===== config.mk =====
export PLATFORM = ihp-sg13g2
export DESIGN_NAME = sd_cmd_ctrl
export DESIGN_NICKNAME = d
export VERILOG_FILES = /design/src/rtl/sd_pkg.sv /design/src/rtl/sd_crc7.sv /design/src/rtl/sd_cmd_ctrl.sv
export SDC_FILE = /design/constraint.sdc
export NUM_CORES = 1
export LEC_CHECK = 0
export BUFFER_PORTS_ARGS = -buffer_cell sg13g2_buf_2
export CORE_AREA = 22 22 177 180
export DETAILED_ROUTE_END_ITERATION = 10
export DIE_AREA = 0 0 199 202
export HOLD_SLACK_MARGIN = 0.15
export PLACE_DENSITY = 0.78
export SLEW_MARGIN = 20
export SYNTH_ARGS = -nofsm -noshare
export SYNTH_HDL_FRONTEND = slang
export SYNTH_SLANG_ARGS = --single-unit

===== constraint.sdc =====
create_clock -name iclk -period 1.57 [get_ports iclk]
set_input_delay 0.0785 -clock iclk [delete_from_list [all_inputs] [get_ports iclk]]
set_output_delay 0.0785 -clock iclk [all_outputs]
set_load 0.005 [all_outputs]

===== src/rtl/sd_pkg.sv =====
// Shared definitions for the SD CMD-line controller: frame lengths, the CRC7
// polynomial, response-type and FSM-state enums, and the index decoder.
package sd_pkg;

  localparam int FRAME_LEN_48  = 48;
  localparam int FRAME_LEN_136 = 136;
  // Start, transmission, index and argument bits: the span covered by CRC7.
  localparam int TX_DATA_BITS  = 40;

  // x^7 + x^3 + 1, with the x^7 term implied by the shift.
  localparam logic [6:0] CRC7_POLY = 7'h09;

  typedef enum logic [1:0] {
    RESP_NONE,
    RESP_48,
    RESP_48_NOCRC,
    RESP_136
  } resp_e;

  typedef enum logic [2:0] {
    ST_IDLE,
    ST_SEND,
    ST_WAIT,
    ST_RECV,
    ST_GAP
  } state_e;

  // Which response, if any, the card returns for a given command index.
  function automatic resp_e resp_type(input logic [5:0] index);
    case (index)
      6'd0, 6'd4, 6'd15: return RESP_NONE;
      6'd2, 6'd9, 6'd10: return RESP_136;
      6'd41:             return RESP_48_NOCRC;
      default:           return RESP_48;
    endcase
  endfunction

  // One serial CRC7 step, message bit entering at the top.
  function automatic logic [6:0] crc7_step(input logic [6:0] crc, input logic din);
    logic fb;
    fb = din ^ crc[6];
    return {crc[5:0], 1'b0} ^ (fb ? CRC7_POLY : 7'h00);
  endfunction

endpackage


===== src/rtl/sd_crc7.sv =====
// Serial CRC7 accumulator. iclr restarts from zero in the same cycle that ien
// may already feed the first bit; with ien low the value holds so it can be
// read out bit by bit.
module sd_crc7
  import sd_pkg::*;
(
  input  logic       iclk,
  input  logic       irst_n,
  input  logic       iclr,
  input  logic       ien,
  input  logic       ibit,
  output logic [6:0] ocrc
);

  logic [6:0] crc_q;
  logic [6:0] crc_d;
  logic [6:0] crc_base;

  // Next CRC: optional clear, then optional one-bit update.
  always_comb begin
    crc_base = iclr ? 7'h00 : crc_q;
    crc_d    = ien ? crc7_step(crc_base, ibit) : crc_base;
  end

  // CRC register.
  always_ff @(posedge iclk or negedge irst_n) begin
    if (!irst_n) begin
      crc_q <= 7'h00;
    end else begin
      // NOTE: clocked state uses non-blocking assignment so every flop samples pre-edge values.
      crc_q <= crc_d;
    end
  end

  assign ocrc = crc_q;

endmodule


===== src/rtl/sd_cmd_ctrl.sv =====
// SD bus CMD-line controller: serialises one 48-bit command per istart, then
// collects the card response (48 or 136 bits) and reports done/error status.
// One iclk cycle is one CMD-line bit.
// Build option: define SD_CMD_CRC_CHECK_EN to check the CRC7 of received
// 48-bit responses; otherwise only transmission and end bits are checked.
module sd_cmd_ctrl
  import sd_pkg::*;
#(
  parameter int RESP_TIMEOUT = 64,
  parameter int NRC_GAP      = 8
) (
  input  logic        iclk,
  input  logic        irst_n,
  input  logic        istart,
  input  logic [5:0]  iindex,
  input  logic [31:0] iarg,
  input  logic        icmd_in,
  output logic        ocmd_out,
  output logic        ocmd_oe,
  output logic [31:0] oresp,
  output logic        odone,
  output logic        otimeout,
  output logic        ocrc_fail,
  output logic        obusy
);

  localparam int CNT_W = 16;
  localparam logic [CNT_W-1:0] SEND_LAST  = CNT_W'(FRAME_LEN_48 - 1);
  localparam logic [CNT_W-1:0] CRC_FIRST  = CNT_W'(TX_DATA_BITS);
  localparam logic [CNT_W-1:0] TO_LAST    = CNT_W'(RESP_TIMEOUT - 1);
  localparam logic [CNT_W-1:0] GAP_LAST   = CNT_W'(NRC_GAP - 1);
  // RECV counts the bits after the start bit; the last one is the end bit.
  localparam logic [CNT_W-1:0] RX48_LAST  = CNT_W'(FRAME_LEN_48 - 2);
  localparam logic [CNT_W-1:0] RX136_LAST = CNT_W'(FRAME_LEN_136 - 2);

  state_e            state_q,    state_d;
  logic [CNT_W-1:0]  cnt_q,      cnt_d;
  logic [38:0]       tx_sh_q,    tx_sh_d;
  logic [38:0]       rx_sh_q,    rx_sh_d;
  resp_e             rtype_q,    rtype_d;
  logic              tbit_err_q, tbit_err_d;
  logic              cmd_out_q,  cmd_out_d;
  logic              cmd_oe_q,   cmd_oe_d;
  logic [31:0]       resp_q,     resp_d;
  logic              done_q,     done_d;
  logic              timeout_q,  timeout_d;
  logic              crc_fail_q, crc_fail_d;

  logic [CNT_W-1:0]  nb;
  logic [CNT_W-1:0]  rx_last;
  logic [2:0]        crc_sel;
  logic              tx_crc_clr;
  logic              tx_crc_en;
  logic              tx_crc_bit;
  logic [6:0]        tx_crc;
  logic              crc_bad;

  // Transmit CRC7 over the first 40 frame bits, fed as each bit is launched.
  sd_crc7 u_tx_crc (
    .iclk   (iclk),
    .irst_n (irst_n),
    .iclr   (tx_crc_clr),
    .ien    (tx_crc_en),
    .ibit   (tx_crc_bit),
    .ocrc   (tx_crc)
  );

`ifdef SD_CMD_CRC_CHECK_EN
  // Received bit 8 is the last CRC-covered bit; it arrives at this RECV count.
  localparam logic [CNT_W-1:0] RX_CRC_LAST = CNT_W'(TX_DATA_BITS - 2);

  logic       rx_crc_clr;
  logic       rx_crc_en;
  logic [6:0] rx_crc;

  // Receive CRC starts on the start bit and covers bits 47..8 of the response.
  assign rx_crc_clr = (state_q == ST_WAIT) && !icmd_in;
  assign rx_crc_en  = rx_crc_clr || ((state_q == ST_RECV) && (cnt_q <= RX_CRC_LAST));

  sd_crc7 u_rx_crc (
    .iclk   (iclk),
    .irst_n (irst_n),
    .iclr   (rx_crc_clr),
    .ien    (rx_crc_en),
    .ibit   (icmd_in),
    .ocrc   (rx_crc)
  );

  // At the end bit rx_sh_q[6:0] holds received bits 7..1, the CRC field.
  assign crc_bad = (rtype_q == RESP_48) && (rx_crc != rx_sh_q[6:0]);
`else
  assign crc_bad = 1'b0;
`endif

  // Next-state, frame sequencing and response capture.
  always_comb begin
    // NOTE: every combinational output gets a default first, so no path can infer a latch.
    state_d    = state_q;
    cnt_d      = cnt_q;
    tx_sh_d    = tx_sh_q;
    rx_sh_d    = rx_sh_q;
    rtype_d    = rtype_q;
    tbit_err_d = tbit_err_q;
    cmd_out_d  = 1'b1;
    cmd_oe_d   = 1'b0;
    resp_d     = resp_q;
    done_d     = 1'b0;
    timeout_d  = timeout_q;
    crc_fail_d = crc_fail_q;
    tx_crc_clr = 1'b0;
    tx_crc_en  = 1'b0;
    tx_crc_bit = 1'b0;
    nb         = cnt_q + CNT_W'(1);
    crc_sel    = 3'd6 - nb[2:0];
    rx_last    = (rtype_q == RESP_136) ? RX136_LAST : RX48_LAST;

    case (state_q)
      ST_IDLE: begin
        if (istart) begin
          // Launch the start bit now; the rest of the frame waits in tx_sh.
          state_d    = ST_SEND;
          cnt_d      = '0;
          tx_sh_d    = {1'b1, iindex, iarg};
          rtype_d    = resp_type(iindex);
          cmd_out_d  = 1'b0;
          cmd_oe_d   = 1'b1;
          timeout_d  = 1'b0;
          crc_fail_d = 1'b0;
          tx_crc_clr = 1'b1;
          tx_crc_en  = 1'b1;
          tx_crc_bit = 1'b0;
        end
      end

      ST_SEND: begin
        if (cnt_q == SEND_LAST) begin
          // End bit has been on the line for a cycle; release the pad.
          cnt_d   = '0;
          state_d = (rtype_q == RESP_NONE) ? ST_GAP : ST_WAIT;
        end else begin
          cnt_d    = nb;
          cmd_oe_d = 1'b1;
          if (nb < CRC_FIRST) begin
            cmd_out_d  = tx_sh_q[38];
            tx_sh_d    = {tx_sh_q[37:0], 1'b0};
            tx_crc_en  = 1'b1;
            tx_crc_bit = tx_sh_q[38];
          end else if (nb < SEND_LAST) begin
            cmd_out_d = tx_crc[crc_sel];
          end else begin
            cmd_out_d = 1'b1;
          end
        end
      end

      ST_WAIT: begin
        if (!icmd_in) begin
          state_d    = ST_RECV;
          cnt_d      = '0;
          rx_sh_d    = {rx_sh_q[37:0], icmd_in};
          tbit_err_d = 1'b0;
        end else if (cnt_q == TO_LAST) begin
          state_d   = ST_GAP;
          cnt_d     = '0;
          timeout_d = 1'b1;
          resp_d    = '0;
        end else begin
          cnt_d = nb;
        end
      end

      ST_RECV: begin
        rx_sh_d = {rx_sh_q[37:0], icmd_in};
        if ((cnt_q == '0) && icmd_in) begin
          tbit_err_d = 1'b1;
        end
        if (cnt_q == rx_last) begin
          // icmd_in is the end bit; rx_sh_q[38:7] are response bits 39..8.
          state_d    = ST_GAP;
          cnt_d      = '0;
          resp_d     = rx_sh_q[38:7];
          crc_fail_d = tbit_err_q || !icmd_in || crc_bad;
        end else begin
          cnt_d = nb;
        end
      end

      ST_GAP: begin
        if (cnt_q == GAP_LAST) begin
          state_d = ST_IDLE;
          cnt_d   = '0;
          done_d  = 1'b1;
        end else begin
          cnt_d = nb;
        end
      end

      default: begin
        state_d = ST_IDLE;
        cnt_d   = '0;
      end
    endcase
  end

  // State, datapath and registered pad/status outputs.
  always_ff @(posedge iclk or negedge irst_n) begin
    if (!irst_n) begin
      // NOTE: datapath registers reset with the control state so no output can show X after reset.
      state_q    <= ST_IDLE;
      cnt_q      <= '0;
      tx_sh_q    <= '0;
      rx_sh_q    <= '0;
      rtype_q    <= RESP_NONE;
      tbit_err_q <= 1'b0;
      cmd_out_q  <= 1'b1;
      cmd_oe_q   <= 1'b0;
      resp_q     <= '0;
      done_q     <= 1'b0;
      timeout_q  <= 1'b0;
      crc_fail_q <= 1'b0;
    end else begin
      state_q    <= state_d;
      cnt_q      <= cnt_d;
      tx_sh_q    <= tx_sh_d;
      rx_sh_q    <= rx_sh_d;
      rtype_q    <= rtype_d;
      tbit_err_q <= tbit_err_d;
      cmd_out_q  <= cmd_out_d;
      cmd_oe_q   <= cmd_oe_d;
      resp_q     <= resp_d;
      done_q     <= done_d;
      timeout_q  <= timeout_d;
      crc_fail_q <= crc_fail_d;
    end
  end

  assign ocmd_out  = cmd_out_q;
  assign ocmd_oe   = cmd_oe_q;
  assign oresp     = resp_q;
  assign odone     = done_q;
  assign otimeout  = timeout_q;
  assign ocrc_fail = crc_fail_q;
  assign obusy     = (state_q != ST_IDLE);

endmodule

==> run summary <==
The type of the tightest min-delay check is reg -> reg. The count of final max-slew check failures is 0. The routed wire length on Metal3 is 9.78 mm. The count of distinct cell types in the synthesized netlist came out at 30. The latest clock arrival within the worst-skew pair is 370 ps. The worst setup path is of the reg -> reg kind.

Cells with a size suffix above 1 make up 18.6% of the layout. The synthesized area per cell came out at 19.4 um2. The via count of the first global-routing pass came out at 5,700. In this run the static leakage power is 639 nW. The prevailing post-synth register cell is sg13g2_dfrbpq_1. Detailed placement finished with a half-perimeter wire length of 16.7 mm. The total count of hold-check failures in the final report came to 0. The number of max-fanout violations in the final report is 1. The number of buffers on the longest clock path came out at 3.

The global-route total usage across every layer came out at 8.54%. The Metal4 routed wirelength is 1.57 mm. The headroom to the max-slew limit came out at 88.5%.

The area of the mapped netlist came out at 0.0125 mm2. The highest ir drop seen on vdd came out at 0.00814 V. Entering global routing, the biggest net connects 17 pins. The total power density per cell area is 896 mW/mm2. The Metal2 wire length is 14.9 mm. The first-pass GRT wire length came out at 40.0 mm. The placeable core area is 0.0240 mm2. The run finished, with violations left.

The clock drives 144 sinks. The worst setup path is launched from a flop. Before antenna repair, the detailed router went through 4 iterations. The worst setup path is captured at a flop. The smallest clock period supported by the final layout is computed as 1570 ps. Once the floorplan was initialized, standard cells occupied 52.4% of the core. The cell that appears most often on the critical path is sg13g2_nor4_2. The max-cap violation count is 0. The measured slew at the worst slew-check pin is 288 ps. The depth of the CTS H-tree is 5. The worst path required time is 1820 ps. The final weighted congestion of routability-driven global placement is 0.513. The clock edge transition at the registers on the reported setup and hold paths is 30 ps. The highest clock rate is 638 MHz. After detailed routing, the number of remaining DRC violations is 0. The die area came out at 0.0402 mm2.

The family with the most delay on the worst path is simple AND/OR/NAND/NOR gates. Summing the sequential cell areas from Yosys gives 56.3% of the chip area. Walking the worst path, the cells encountered are nand4_1 -> nor4_2 -> a22oi_1 -> nor4_2 -> nand2b_2 -> buf_8 -> buf_1 -> mux2_1. The number of nets in the layout came out at 935. The number of antenna violations at the first check in global routing came out at 0. The synthesized instance count is 647. The final antenna diode count came out at 0. The number of tap instances is 0. The number of warnings reported in the yosys synthesis log came out at 1. The final total power came out at 14.5 mW. Setup repair after global routing could not meet its margin everywhere. Signal routing reaches up to Metal5. For the final database, setup skew stands at 16.2 ps. The floorplan step set the die height to 202 um.

TritonCTS created 49 clock buffers. The remaining global-route overflow came out at 0. The CTS tree is done. The average wire per cell in the routed design came out at 28.9 um. The via total after detailed routing came out at 5,802. The synthesized design contains 144 register bits. Using the TritonRoute via totals, the vias-per-cell ratio works out to 6.40. The maximum net fanout on the critical path is 8.

The width of the chip came out at 199 um. The checks that failed: max-fanout violations. The filler cell count came out at 995. The critical path data arrival time came out at 1810 ps. The cell area after placement is 0.0137 mm2. Pin placement for this block handled 80 I/O pins. The DRC violation total after the first TritonRoute iteration came out at 473. The total length of routed wires is 26.2 mm. The area growth from synthesis to layout is 28.8%.

The number of input and output port buffers inserted is 79. For this design, the slowest cell found on the critical path is sg13g2_dfrbpq_1. In this run the remaining antenna-violating nets after routing total 0.

The total setup violations reported at the end of the flow is 0. The number of nets handed over by synthesis was 689. The final instance area came out at 0.0162 mm2. The ratio of final minimum period to clock period is 99.9%. Clock tree synthesis selected as its root buffer the cell sg13g2_buf_8. In this run the core area contains 41 standard-cell rows. Together, buffers and inverters on the worst path number 2. The stage delay of the slowest cell on the critical path is 200 ps.
sequential cells by signal, indices dropped and copies added (netlist names), 2 cells and up:
signal         cells
cnt_q             16
state_q            3
rtype_q            2
tx_sh_q           39
oresp             32
u_tx_crc.ocrc      7
rx_sh_q           39
routing by layer:
metal   GRT usage [%]  vias to the layer above
Metal5              0                        -
Metal3           11.6                      249
Metal1              -                     2856
Metal4          0.196                        2
Metal2           23.7                     2695
per-stage QoR:
step	hold slack, ps	utilization [%]	worst slack (ps)	std cells	TNS (ps)
floorplan	176	-	1.52	647	0
global placement	255	57.1	89.2	781	0
detailed placement	256	57.1	34.1	781	0
CTS	251	66.6	15.2	888	0
global route	274	67.5	-117	907	-3560
finish	290	67.5	1.63	907	0
layout make-up:
cell class	instances	area, um2	area share, %
Sequential cell	144	7070	43.7
Multi-Input combinational cell	411	4820	29.8
Timing Repair Buffer	242	2430	15.1
Clock buffer	49	1500	9.31
Inverter	45	245	1.52
Clock inverter	16	87.1	0.539
worst paths after layout:
path                          endpoint  slack, ps  startpoint  depth (start not counted)
max                        tx_sh_q[25]          2    cnt_q[6]                          8
min                           oresp[0]        290  rx_sh_q[7]                          2
max reg2reg                tx_sh_q[25]          2    cnt_q[6]                          8
min reg2reg                   oresp[0]        290  rx_sh_q[7]                          2
max in group asynchronous    cnt_q[12]        640      irst_n                          4
min in group asynchronous    oresp[12]        430      irst_n                          3
report_power, final:
part | switching, mW | internal, mW
clock network | 1.36 | 3.05
registers | 0.397 | 6.13
logic | 1.53 | 2.01
kinds of logic after synthesis:
| kind of cell | synth area share (%) |
|---|---|
| AO/OA/AOI/OAI | 9.03 |
| XOR/XNOR | 0.463 |
| buffers and inverters | 5.41 |
| flip-flops | 56.3 |
| multiplexers | 16.3 |
| AND/OR/NAND/NOR | 12.5 |
layout by cell type, fill, tap and decap left out, types with 16 or more instances in the layout:
cell / instances
sg13g2_buf_2: 100
sg13g2_a21oi_1: 24
sg13g2_inv_1: 61
sg13g2_buf_8: 40
sg13g2_nand2_1: 70
sg13g2_nor2_1: 21
sg13g2_buf_16: 16
sg13g2_dlygate4sd3_1: 42
sg13g2_dfrbpq_1: 137
sg13g2_o21ai_1: 68
sg13g2_buf_1: 93
sg13g2_mux2_1: 113
timing repair:
item | in CTS | in global routing
pin swaps | 0 | 11
hold buffers | 42 | 0
gates resized for setup | 1 | 19
hold endpoints to repair | 61 | 0
setup buffers | 0 | 19
setup endpoints to repair | 1 | 75
Yosys cell counts, types with 5 or more instances:
library cell       n  area share, %
sg13g2_o21ai_1    68            4.9
sg13g2_nor2b_1     7           0.51
sg13g2_inv_1      45            2.0
sg13g2_buf_1      35            2.0
sg13g2_nand3_1    11           0.80
sg13g2_nand2b_1   14            1.0
sg13g2_nand2_1    70            4.1
sg13g2_a22oi_1     6           0.52
sg13g2_a21o_1     13            1.3
sg13g2_a21oi_1    25            1.8
sg13g2_mux2_1    113             16
sg13g2_nor3_1     14            1.0
sg13g2_dfrbpq_1  144             56
sg13g2_and2_1      6           0.43
sg13g2_nor2_1     21            1.2
sg13g2_buf_4       5           0.58
sg13g2_nand4_1    12            1.0
worst register-to-register path: cells and delay by family (launching register included):
family	cells	stage delay [ps]
AO/OA/AOI/OAI	1	150
buffers and inverters	2	190
flip-flops	1	200
multiplexers	1	190
AND/OR/NAND/NOR	4	720
Note: power is estimated with default switching activity, not from simulation.
